## config.mk

```make
export PLATFORM = ihp-sg13g2
export DESIGN_NAME = wb_stage_pipe
export DESIGN_NICKNAME = d
export VERILOG_FILES = /design/src/rtl/wb_pkg.sv /design/src/rtl/wb_skid_buf.sv /design/src/rtl/wb_stage_pipe.sv
export SDC_FILE = /design/constraint.sdc
export NUM_CORES = 1
export LEC_CHECK = 0
export BUFFER_PORTS_ARGS = -buffer_cell sg13g2_buf_2
export CAP_MARGIN = 25
export CORE_UTILIZATION = 45
export DETAILED_ROUTE_END_ITERATION = 8
export GPL_ROUTABILITY_DRIVEN = 0
export PLACE_DENSITY = 0.79
export SLEW_MARGIN = 15
export SYNTH_ARGS = -nofsm -noshare
export SYNTH_HDL_FRONTEND = slang
export SYNTH_HIERARCHICAL = 1
export SYNTH_SLANG_ARGS = --single-unit
```

## constraint.sdc

```tcl
create_clock -name clk -period 1.95 [get_ports clk]
set_input_delay 0.39 -clock clk [delete_from_list [all_inputs] [get_ports clk]]
set_output_delay 0.39 -clock clk [all_outputs]
set_load 0.02 [all_outputs]
```

## src/rtl/wb_pkg.sv

```systemverilog
// Shared types for the write-back stage: occupancy encoding and the entry
// layout handed from EX to the register-file write port.
package wb_pkg;

  localparam int unsigned WB_XLEN   = 64;
  localparam int unsigned WB_REG_AW = 5;

  typedef enum logic [1:0] {
    EMPTY = 2'd0,
    ONE   = 2'd1,
    TWO   = 2'd2
  } wb_occ_e;

  // Reference layout at the default widths; the top level re-declares the
  // same field order at its own parameter values.
  typedef struct packed {
    logic [WB_XLEN-1:0]   pc;
    logic                 we;
    logic [WB_REG_AW-1:0] rd;
    logic [WB_XLEN-1:0]   data;
  } wb_entry_t;

  localparam int unsigned WB_ENTRY_W = $bits(wb_entry_t);

  function automatic int unsigned entry_width(input int unsigned xlen,
                                              input int unsigned reg_aw);
    return xlen + 1 + reg_aw + xlen;
  endfunction

endpackage

```

## src/rtl/wb_skid_buf.sv

```systemverilog
// Two-entry elastic buffer (main + skid) with a three-state occupancy FSM.
// Upstream ready is decoded from the state register and flush only.
module wb_skid_buf
  import wb_pkg::*;
#(
  parameter int unsigned W = WB_ENTRY_W
) (
  input  logic         clk,
  input  logic         rst,
  input  logic         flush_i,
  input  logic         in_valid_i,
  output logic         in_ready_o,
  input  logic [W-1:0] in_data_i,
  output logic         out_valid_o,
  input  logic         out_ready_i,
  output logic [W-1:0] out_data_o
);

  wb_occ_e      state_q, state_d;
  logic [W-1:0] m_q, m_d;
  logic [W-1:0] s_q, s_d;
  logic         accept;
  logic         pop;

  // NOTE: sequential state uses non-blocking assignments so every flop
  // samples the pre-edge value of every other flop.
  always_ff @(posedge clk or negedge rst) begin
    if (!rst) state_q <= EMPTY;
    else      state_q <= state_d;
  end

  // NOTE: the entry registers are reset because M must read as zero after
  // reset (wb_pc_o and the RF outputs are observed directly).
  always_ff @(posedge clk or negedge rst) begin
    if (!rst) begin
      m_q <= '0;
      s_q <= '0;
    end else begin
      m_q <= m_d;
      s_q <= s_d;
    end
  end

  assign accept = in_valid_i && in_ready_o;
  assign pop    = out_valid_o && out_ready_i && !flush_i;

  // NOTE: every variable gets a hold default first so no path leaves one
  // unassigned and infers a latch.
  always_comb begin
    state_d = state_q;
    m_d     = m_q;
    s_d     = s_q;
    if (flush_i) begin
      // Payload registers keep their contents; only occupancy is cleared.
      state_d = EMPTY;
    end else begin
      unique case (state_q)
        EMPTY: begin
          if (accept) begin
            state_d = ONE;
            m_d     = in_data_i;
          end
        end
        ONE: begin
          if (accept && pop) begin
            m_d = in_data_i;
          end else if (accept) begin
            state_d = TWO;
            s_d     = in_data_i;
          end else if (pop) begin
            state_d = EMPTY;
          end
        end
        TWO: begin
          if (pop) begin
            state_d = ONE;
            m_d     = s_q;
          end
        end
        default: state_d = EMPTY;
      endcase
    end
  end

  always_comb begin
    in_ready_o  = (state_q != TWO) && !flush_i;
    out_valid_o = (state_q != EMPTY);
    out_data_o  = m_q;
  end

endmodule

```

## src/rtl/wb_stage_pipe.sv

```systemverilog
// Write-back stage: buffers retiring instructions from EX, drives the
// register-file write port and counts retirements.
module wb_stage_pipe
  import wb_pkg::*;
#(
  parameter int unsigned XLEN   = 64,
  parameter int unsigned REG_AW = 5,
  parameter int unsigned CNT_W  = 64
) (
  input  logic              clk,
  input  logic              rst,
  input  logic              ex_valid_i,
  output logic              ex_ready_o,
  input  logic [XLEN-1:0]   ex_pc_i,
  input  logic              ex_rd_we_i,
  input  logic [REG_AW-1:0] ex_rd_i,
  input  logic [XLEN-1:0]   ex_rd_data_i,
  input  logic              commit_stall_i,
  input  logic              flush_i,
  output logic              rf_we_o,
  output logic [REG_AW-1:0] rf_waddr_o,
  output logic [XLEN-1:0]   rf_wdata_o,
  output logic              wb_valid_o,
  output logic [XLEN-1:0]   wb_pc_o,
  output logic [CNT_W-1:0]  retire_cnt_o
);

  localparam int unsigned ENTRY_W = entry_width(XLEN, REG_AW);

  typedef struct packed {
    logic [XLEN-1:0]   pc;
    logic              we;
    logic [REG_AW-1:0] rd;
    logic [XLEN-1:0]   data;
  } entry_t;

  entry_t           in_entry;
  entry_t           m_entry;
  logic [ENTRY_W-1:0] m_raw;
  logic             m_valid;
  logic             retire;
  logic [CNT_W-1:0] cnt_q, cnt_d;

  always_comb begin
    in_entry.pc   = ex_pc_i;
    in_entry.we   = ex_rd_we_i;
    in_entry.rd   = ex_rd_i;
    in_entry.data = ex_rd_data_i;
  end

  wb_skid_buf #(
    .W (ENTRY_W)
  ) u_skid (
    .clk         (clk),
    .rst         (rst),
    .flush_i     (flush_i),
    .in_valid_i  (ex_valid_i),
    .in_ready_o  (ex_ready_o),
    .in_data_i   (in_entry),
    .out_valid_o (m_valid),
    .out_ready_i (!commit_stall_i),
    .out_data_o  (m_raw)
  );

  assign m_entry = entry_t'(m_raw);

  // Flush outranks retirement: a flushed head never reaches the RF.
  assign retire = m_valid && !commit_stall_i && !flush_i;

  always_comb begin
    rf_we_o    = retire && m_entry.we && (m_entry.rd != '0);
    rf_waddr_o = m_entry.rd;
    rf_wdata_o = m_entry.data;
    wb_valid_o = m_valid;
    wb_pc_o    = m_entry.pc;
  end

  always_comb begin
    cnt_d = cnt_q;
    if (retire) cnt_d = cnt_q + CNT_W'(1);
  end

  always_ff @(posedge clk or negedge rst) begin
    if (!rst) cnt_q <= '0;
    else      cnt_q <= cnt_d;
  end

  assign retire_cnt_o = cnt_q;

endmodule

```

==> results of run 1 <==
[sequential cells by signal (all words and copies together), names as in the netlist]
signal / cells
u_skid/state_q: 2
retire_cnt_o: 64
u_skid/out_data_o: 134
u_skid/s_q: 134
[where the power goes]
| group | switching [uW] | internal [uW] | total [uW] |
|---|---|---|---|
| logic | 964 | 1200 | 2160 |
| clock network | 1980 | 3900 | 5880 |
| registers | 515 | 11000 | 11500 |
| total | 3460 | 16100 | 19600 |
[logic make-up (layout without fill, tap and decap cells)]
kind of cell,count (synthesis),after routing
compound gates,3,3
mux,402,402
buf+inv,64,565
flops,334,334
xor+xnor,65,65
simple gates,135,135
[worst paths after layout]
| kind | endpoint | cells past startpoint | from |
|---|---|---|---|
| setup / recovery | retire_cnt_o[54]$_DFFE_PN0P_ | 6 | retire_cnt_o[33]$_DFFE_PN0P_ |
| hold / removal | u_skid/state_q[0]$_DFFE_PN0P_ | 2 | flush_i |
| setup reg to reg | retire_cnt_o[54]$_DFFE_PN0P_ | 6 | retire_cnt_o[33]$_DFFE_PN0P_ |
| hold reg to reg | retire_cnt_o[63]$_DFFE_PN0P_ | 1 | retire_cnt_o[63]$_DFFE_PN0P_ |
| max in group asynchronous | u_skid/s_q[133]$_DFFE_PN0P_ | 4 | rst |
| min in group asynchronous | u_skid/s_q[86]$_DFFE_PN0P_ | 1 | rst |
[cell type report]
class	count	area, sq um	area share [%]
inverters	13	70.8	0.215
flip-flops and latches	334	16400	49.8
clock inverters	1	7.26	0.0221
multi-input cells	605	9620	29.2
repair buffers	494	4440	13.5
clock buffers	57	2390	7.27
[per-layer routing]
| metal | routed length, um | track usage (%) |
|---|---|---|
| Metal5 | 12 | 0 |
| Metal4 | 355 | 0.0165 |
| Metal3 | 24500 | 14.5 |
| Metal2 | 27500 | 20.0 |
[cells in the final DEF, fill, tap and decap left out, types with 21 or more instances in the layout]
master / count
buf_16: 48
xor2_1: 23
xnor2_1: 42
buf_2: 362
buf_1: 115
nand4_1: 21
nand3_1: 22
dfrbpq_1: 334
mux2_1: 398
[stage by stage]
stage	util (%)	hold slack (ns)	setup slack [ns]	total power (uW)	cells
6_report	55.5	0.260	0.315	19600	1504
3_5_place_dp	51.5	0.269	0.218	13800	1446
5_1_grt	55.5	0.220	0.130	20100	1504
4_1_cts	55.5	0.229	0.283	19700	1504
2_1_floorplan	-	0.298	0.389	12800	1003
3_3_place_gp	51.5	0.268	0.252	13700	1444
==> impl_metrics.ini, run 1 <==
[global_routing]
grt.overflow.total = 0
grt_pass1_vias = 10553
grt_max_degree = 9
grt_pass1_wl_um = 78200
grt_usage_pct = 8.50
antenna_found_initial = 0

[floorplanning]
core_sq_mm = 0.0592
initial_core_util_pct = 45.7
die_w_um = 280
die_y_um = 280
die_area_sq_mm = 0.0785
nWellTaps = 0
io_pins = 339
num_rows = 64

[pwr]
ir_drop_mv = 5.38
p_leak_uw = 1.93
power_density_mw_per_mm2 = 595

[worst_setup_path]
required_ns = 2.14
critical_path.slowest_cell = nand4_1
crit_path_frequent_cell = nand4_1
path_max_fanout = 8
path_class = register to register
critPathTopFamily = simple AND/OR/NAND/NOR gates
crit_chain = nand4_1 > nor4_1 > nand4_1 > buf_4 > nor3_1 > xor2_1
worst-path-buf-inv = 1
rrSetupSlack_ns = 0.32
critical_path.max_stage_delay_ns = 0.35
crit_path_end_kind = register
crit_path_start_kind = register
arrival_ns = 1.83

[logic_synthesis]
synthCells = 1003
yosys.area_share.simple_pct = 4.96
yosysUniqueCellTypes = 30
synth_area_leaders = dfrbpq_1 60%, mux2_1 27%, xnor2_1 2.3%
synth_comb_area_leader = multiplexers
syn_area_per_cell_sq_um = 27.0
synth.yosys.seq_area_share_pct = 60.5
synth-compound-area-share_pct = 0.114
netlist.area_leader.share_pct = 60.5
yosysWarnings = 4
yosysTopAreaCell = dfrbpq_1
yosys-top-cells-count = 398 x mux2_1, 334 x dfrbpq_1, 42 x xnor2_1
ys_ff_latch = 334
syn_area_sq_mm = 0.0271
synth-xor-area-share_pct = 3.49
synth_flop_cell = dfrbpq_1
yosysMostFrequentCell = mux2_1
synth_nets = 1142
muxShareOfSynthArea_pct = 27.0

[clock_tree]
cts_resized = 0
cts_sinks = 334
cts_tree = built
numCtsBuffers = 51
cts_hold_buf = 0
clk_pin_slew_ns = 0.03
ctsHtreeMaxLevel = 3
clock_latency_ns = 0.32
cts-root-buf = buf_8
cts_buffer_depth = 3
postCtsSetupBuffers = 0

[min_path]
hold_path.class = input pin to register

[placed_design]
io_buffer_count = 338
dpl_cell_area_sq_mm = 0.0305
hpwl_um = 41200

[route]
wl_per_cell_um = 34.8
drt_iter0_markers = 457
antenna_left = 0
num_vias = 9395
wl_um = 52300
firstDrtPassIters = 4
drc = 0
vias_per_cell = 6.25

[finish]
final_area_sq_mm = 0.0329
insertedDiodeCount = 0
areaGrowthSynthToFinish_pct = 21.6
nFillCells = 2897
fin_nets = 1638
drive_gt1_share_pct = 29.8

[sta]
fmax_mhz = 612
period_needed_ns = 1.63
hold_viol_final = 0
setup-violations-final = 0
fin_crit_sh_pct = 83.8
drv_fanout = 0
rsz0062_at_grt = no
worstMarginPinSlew_ns = 0.380
finalMaxSlewViolations = 0
max-slew-margin-rel_pct = 84.8
skew_ns = 0.0132
tns_ns = 0

[job]
max-cap-violations = 0

[outcome]
outcome = finished clean
Note: power is estimated with default switching activity, not from simulation.
==> run 2, diff against run 1 <==
--- a/config.mk
+++ b/config.mk
@@ -10,7 +10,7 @@
 export CORE_UTILIZATION = 45
 export DETAILED_ROUTE_END_ITERATION = 8
 export GPL_ROUTABILITY_DRIVEN = 0
-export PLACE_DENSITY = 0.79
+export PLACE_DENSITY = 0.82
 export SLEW_MARGIN = 15
 export SYNTH_ARGS = -nofsm -noshare
 export SYNTH_HDL_FRONTEND = slang
==> constraint.sdc (replaced) <==
create_clock -name clk -period 1.5 [get_ports clk]
set_input_delay 0.3 -clock clk [delete_from_list [all_inputs] [get_ports clk]]
set_output_delay 0.3 -clock clk [all_outputs]
set_load 0.02 [all_outputs]
==> run 2 against run 1 <==
  * Clock skew decreased by 0.0026 ns
  * Worst setup slack lost 0.25 ns
  * Sequential power increased by 30%
  * Design area grew 1.6%
  * Critical path depth grew 1
  * Via count is 0.67% higher
  * Critical path type unchanged
  * Wire length rose by 1.2%
  * First-iteration DRC count is 12% lower
  * Non-clock buffer count rose by 27
  * Largest cell class unchanged
  * Final cell count up 1.8%
==> impl_metrics.ini, run 2 (synthesis gave the netlist of run 1 again) <==
[global_routing]
grt.overflow.total = 0
grt_pass1_wl_um = 78700
antenna_found_initial = 0
grt_usage_pct = 8.58
grt_max_degree = 9
grt_pass1_vias = 10591

[worst_setup_path]
r2r-start = retire_cnt_o[3]$_DFFE_PN0P_
crit_path_end_kind = register
rrSetupSlack_ns = 0.06
crit_path_start_kind = register
required_ns = 1.69
r2r-end = retire_cnt_o[59]$_DFFE_PN0P_
path_class = register to register
reg2regPathDepth = 7
arrival_ns = 1.63
path_max_fanout = 8

[pwr]
ir_drop_mv = 7.87
p_int_uw = 21000
p_comb_share_pct = 11.2
p_total_uw = 25500
p_leak_uw = 1.92
swShare_pct = 17.8
power.net_switching_uw = 4530
pwr-share-clk_pct = 30.0
sequentialPowerShare_pct = 58.8
power_density_mw_per_mm2 = 763

[finish]
final_cell_mix = 398 x mux2_1, 378 x buf_2, 333 x dfrbpq_1
final_cells = 1531
layout_commonest_cell = mux2_1
multi_input_comb_area_sq_mm = 0.00966
seq_area_sq_mm = 0.0164
insertedDiodeCount = 0
fin_nets = 1665
nFillCells = 2811
drive_gt1_share_pct = 31.9
areaGrowthSynthToFinish_pct = 23.6

[route]
drt_iter0_markers = 400
wl_metal4_um = 380
wl_per_cell_um = 34.6
dr_wl_metal3_um = 24500
firstDrtPassIters = 4
vias_per_cell = 6.18
num_vias = 9458
antenna_left = 0
wirelength_metal2_um = 28000
wl_um = 52900
drc = 0

[sta]
period_needed_ns = 1.44
skew_ns = 0.0106
finalMaxSlewViolations = 0
drv_fanout = 0
hold_viol_final = 0
rsz0062_at_grt = yes
setup-violations-final = 0
fmax_mhz = 697
timing.final.ws_setup_ns = 0.0648
holdWs_ns = 0.179
worstMarginPinSlew_ns = 0.259
fin_crit_sh_pct = 95.7
max-slew-margin-rel_pct = 89.7

[clock_tree]
cts_sinks = 334
clock_latency_ns = 0.32
cts_tree = built
cts_hold_buf = 0
numCtsBuffers = 51
cts-root-buf = buf_8
clk_pin_slew_ns = 0.02
cts_buffer_depth = 3
ctsHtreeMaxLevel = 3

[placed_design]
dp_slack_ns = -0.0148
io_buffer_count = 338
hpwl_um = 41800
placed_cells = 1471

[floorplanning]
num_rows = 64
die_w_um = 280
nWellTaps = 0
die_area_sq_mm = 0.0785
initial_core_util_pct = 45.7
io_pins = 339
die_y_um = 280
core_sq_mm = 0.0592

[min_path]
worstHoldStart = ex_pc_i[49]
hold_path.class = input pin to register
hold_end = u_skid/s_q[119]$_DFFE_PN0P_
whs_path_depth = 2

[job]
max-cap-violations = 0

[outcome]
outcome = finished clean
-- run 2: changes by cell type in the layout (fill, tap and decap cells not counted), moves of 2 or more --
cell / previous run / this run
buf_4: 9 / 11
nor3_1: 18 / 13
buf_2: 362 / 378
buf_8: 17 / 33
nor3_2: 0 / 5
buf_1: 115 / 108
-- run 2: worst max-delay path by stage --
stage	cells after the start	from	endpoint
4_1_cts	7	retire_cnt_o[29]$_DFFE_PN0P_	retire_cnt_o[57]$_DFFE_PN0P_
3_5_place_dp	8	commit_stall_i	retire_cnt_o[38]$_DFFE_PN0P_
3_3_place_gp	7	retire_cnt_o[29]$_DFFE_PN0P_	retire_cnt_o[52]$_DFFE_PN0P_
6_report	7	retire_cnt_o[3]$_DFFE_PN0P_	retire_cnt_o[59]$_DFFE_PN0P_
5_1_grt	7	retire_cnt_o[2]$_DFFE_PN0P_	retire_cnt_o[55]$_DFFE_PN0P_
2_1_floorplan	7	u_skid/state_q[0]$_DFFE_PN0P_	retire_cnt_o[33]$_DFFE_PN0P_
-- run 2: stage by stage --
stage          instance area [sq um]  setup TNS, ns  utilization [%]
2_1_floorplan                  27100              0                -
3_3_place_gp                   31000              0             52.3
3_5_place_dp                   31000        -0.0288             52.3
4_1_cts                        33400              0             56.4
5_1_grt                        33400         -0.122             56.4
6_report                       33400              0             56.4
-- run 2: area by class of cell --
class                           count  share of cell area [%]
Timing Repair Buffer              521                    14.8
Inverter                           13                   0.212
Clock inverter                      1                  0.0217
Clock buffer                       57                    7.15
Sequential cell                   334                    49.0
Multi-Input combinational cell    605                    28.9
-- run 2: power groups by stage --
stage	Clock, uW	Combinational, uW	Sequential (uW)
2_1_floorplan	0	1310	15300
3_3_place_gp	0	2790	15000
3_5_place_dp	0	2870	15100
4_1_cts	7710	2880	15000
5_1_grt	8040	3060	15100
6_report	7660	2850	15000
-- run 2: critical path, cell delays in order, from the launching register on --
cell and delay, ns:
dfrbpq_1 0.21, and4_1 0.22, and4_1 0.22, nand4_1 0.14, buf_4 0.12, buf_2 0.13, nor3_1 0.14, xor2_1 0.12
-- run 2: per-layer routing --
layer | global-route usage [%] | vias to the layer above | part of all wire, %
Metal1 | - | 4919 | -
Metal2 | 20.4 | 4448 | 53
Metal4 | 0.0823 | 6 | 0.72
Metal5 | 0 | - | 0.038
Metal3 | 14.3 | 85 | 46
-- run 2: timing repair --
action / in CTS / in global routing
endpoints found under the setup margin: 3 / 14
setup buffers: 0 / 2
pin swaps: 0 / 7
gates resized for setup: 2 / 7
==> run 3, diff against run 2 <==
--- a/config.mk
+++ b/config.mk
@@ -7,10 +7,12 @@
 export LEC_CHECK = 0
 export BUFFER_PORTS_ARGS = -buffer_cell sg13g2_buf_2
 export CAP_MARGIN = 25
-export CORE_UTILIZATION = 45
+export CORE_UTILIZATION = 40
 export DETAILED_ROUTE_END_ITERATION = 8
 export GPL_ROUTABILITY_DRIVEN = 0
-export PLACE_DENSITY = 0.82
+export GPL_TIMING_DRIVEN = 0
+export MAX_ROUTING_LAYER = Metal4
+export PLACE_DENSITY = 0.75
 export SLEW_MARGIN = 15
 export SYNTH_ARGS = -nofsm -noshare
 export SYNTH_HDL_FRONTEND = slang
==> run 3 against run 2 <==
  * The flow now finishes with violations (negative setup slack)
  * Combinational power is 3% higher
  * Global-route usage is 3.1 points higher
  * Sequential power hardly changed
  * Via count is 2.1% higher
  * Worst hold slack worse by 0.031 ns
  * Largest power group unchanged
==> impl_metrics.ini, run 3 (synthesis gave the netlist of run 1 again) <==
[floorplanning]
initial_core_util_pct = 40.5
die_area_sq_mm = 0.0871
die_w_um = 295
core_sq_mm = 0.0667
die_y_um = 295
num_rows = 68
nWellTaps = 0
io_pins = 339

[global_routing]
grt.overflow.total = 0
grt_pass1_vias = 10789
grt_usage_pct = 11.7
grt_pass1_wl_um = 84400
antenna_found_initial = 0
grt_max_degree = 9

[route]
wl_metal4_um = 835
antenna_left = 0
firstDrtPassIters = 4
num_vias = 9659
wl_um = 57500
wl_per_cell_um = 37.4
vias_per_cell = 6.28
drt_iter0_markers = 350
wirelength_metal2_um = 30500
dr_wl_metal3_um = 26200
drc = 0

[sta]
max-slew-margin-rel_pct = 85.2
setup-violations-final = 1
timing.final.ws_setup_ns = -0.00461
worstMarginPinSlew_ns = 0.370
fmax_mhz = 665
fin_crit_sh_pct = 100
rsz0062_at_grt = yes
holdWs_ns = 0.148
finalMaxSlewViolations = 0
drv_fanout = 0
hold_viol_final = 0
skew_ns = 0.00500
period_needed_ns = 1.50

[clock_tree]
cts_hold_buf = 0
clock_latency_ns = 0.33
numCtsBuffers = 51
cts_sinks = 334
clk_pin_slew_ns = 0.03
cts_tree = built
ctsHtreeMaxLevel = 3
cts_buffer_depth = 3
cts-root-buf = buf_8

[worst_setup_path]
critical_path.max_stage_delay_ns = 0.32
required_ns = 1.71
crit_path_start_kind = register
critical_path.slowest_cell = nor3_1
r2r-start = u_skid/state_q[0]$_DFFE_PN0P_
crit_path_end_kind = register
arrival_ns = 1.72
crit_chain = or2_2 > and2_2 > nand4_1 > buf_1 > nor3_1 > nand4_1 > xnor2_1
path_max_fanout = 4
startpoint = u_skid/state_q[0]$_DFFE_PN0P_
crit_path_frequent_cell = nand4_1
path_class = register to register

[finish]
fin_nets = 1671
layout_commonest_cell = mux2_1
final_cell_mix = 398 x mux2_1, 369 x buf_2, 325 x dfrbpq_1
insertedDiodeCount = 0
areaGrowthSynthToFinish_pct = 25.5
drive_gt1_share_pct = 33.9
nFillCells = 3482

[min_path]
worstHoldStart = flush_i
hold_path.class = input pin to register

[placed_design]
hpwl_um = 44500
io_buffer_count = 338
dp_slack_ns = -0.739

[outcome]
outcome = finished, violations left
violations = negative setup slack

[pwr]
p_leak_uw = 2.35
sequentialPowerShare_pct = 58.5
power.net_switching_uw = 4540
swShare_pct = 17.8
p_int_uw = 21000
p_comb_share_pct = 11.5
pwr-share-clk_pct = 30.0
ir_drop_mv = 11.4
power_density_mw_per_mm2 = 753

[job]
max-cap-violations = 0
-- run 3: cell count changes in the layout (fill, tap and decap cells not counted), moves of 7 or more --
cell      change
buf_4        +15
buf_16        +9
buf_1         -7
dfrbpq_1      -8
dfrbpq_2      +8
buf_2         -9
-- run 3: path summary, 6_finish.rpt --
| check | end | slack [ns] | cells past startpoint |
|---|---|---|---|
| worst min-delay path | u_skid/state_q[0]$_DFFE_PN0P_ | 0.15 | 2 |
| worst max-delay path | retire_cnt_o[16]$_DFFE_PN0P_ | -0.005 | 7 |
| min in group asynchronous | u_skid/s_q[79]$_DFFE_PN0P_ | 0.36 | 2 |
| max in group asynchronous | retire_cnt_o[56]$_DFFE_PN0P_ | 0.19 | 6 |
| worst max register to register | retire_cnt_o[16]$_DFFE_PN0P_ | -0.005 | 7 |
| worst min register to register | retire_cnt_o[63]$_DFFE_PN0P_ | 0.28 | 1 |
-- run 3: layer usage --
metal / vias to the layer above / track usage, % / part of all wire (%)
Metal3: 108 / 13.8 / 46
Metal2: 4617 / 20.3 / 53
Metal1: 4934 / - / -
Metal5: - / - / 0
Metal4: 0 / 0.275 / 1.5
-- run 3: metrics by stage --
stage | instance area (sq um) | std cells | util (%) | total power [uW] | TNS (ns)
floorplan | 27100 | 1003 | - | 16600 | 0
global placement | 30100 | 1341 | 45.1 | 17900 | -1002.23
detailed placement | 30900 | 1445 | 46.3 | 18000 | -102.51
CTS | 33700 | 1523 | 50.4 | 25700 | 0
global route | 34000 | 1537 | 50.9 | 26300 | -3.09
finish | 34000 | 1537 | 50.9 | 25500 | -0.00461
-- run 3: final cells by class --
| cell class | count | area, sq um | share of cell area, % |
|---|---|---|---|
| multi-input combinational | 605 | 9720 | 28.6 |
| sequential | 334 | 16400 | 48.2 |
| clock inverter | 1 | 7.26 | 0.0214 |
| buffer | 50 | 1010 | 2.99 |
| timing repair buffer | 477 | 4370 | 12.9 |
| inverter | 13 | 70.8 | 0.208 |
| clock buffer | 57 | 2390 | 7.04 |
-- run 3: power by group through the flow --
stage / logic (uW) / clock network [uW] / registers, uW
floorplan: 1310 / 0 / 15300
global placement: 2810 / 0 / 15100
detailed placement: 2940 / 0 / 15000
CTS: 2960 / 7760 / 15000
global route: 3160 / 8080 / 15100
finish: 2940 / 7660 / 14900
-- run 3: what timing repair did --
item,in CTS,in global routing
gates resized for setup,56,32
pin swaps,17,11
setup buffers,21,14
endpoints found under the setup margin,173,144
-- run 3: worst max-delay path: cells and delay by family, from the launching register on --
kind                      cells  cell delay, ns
and+or+nand+nor               5            0.92
DFF                           1            0.20
buffers and inverters         1            0.15
xor gates and xnor gates      1            0.12
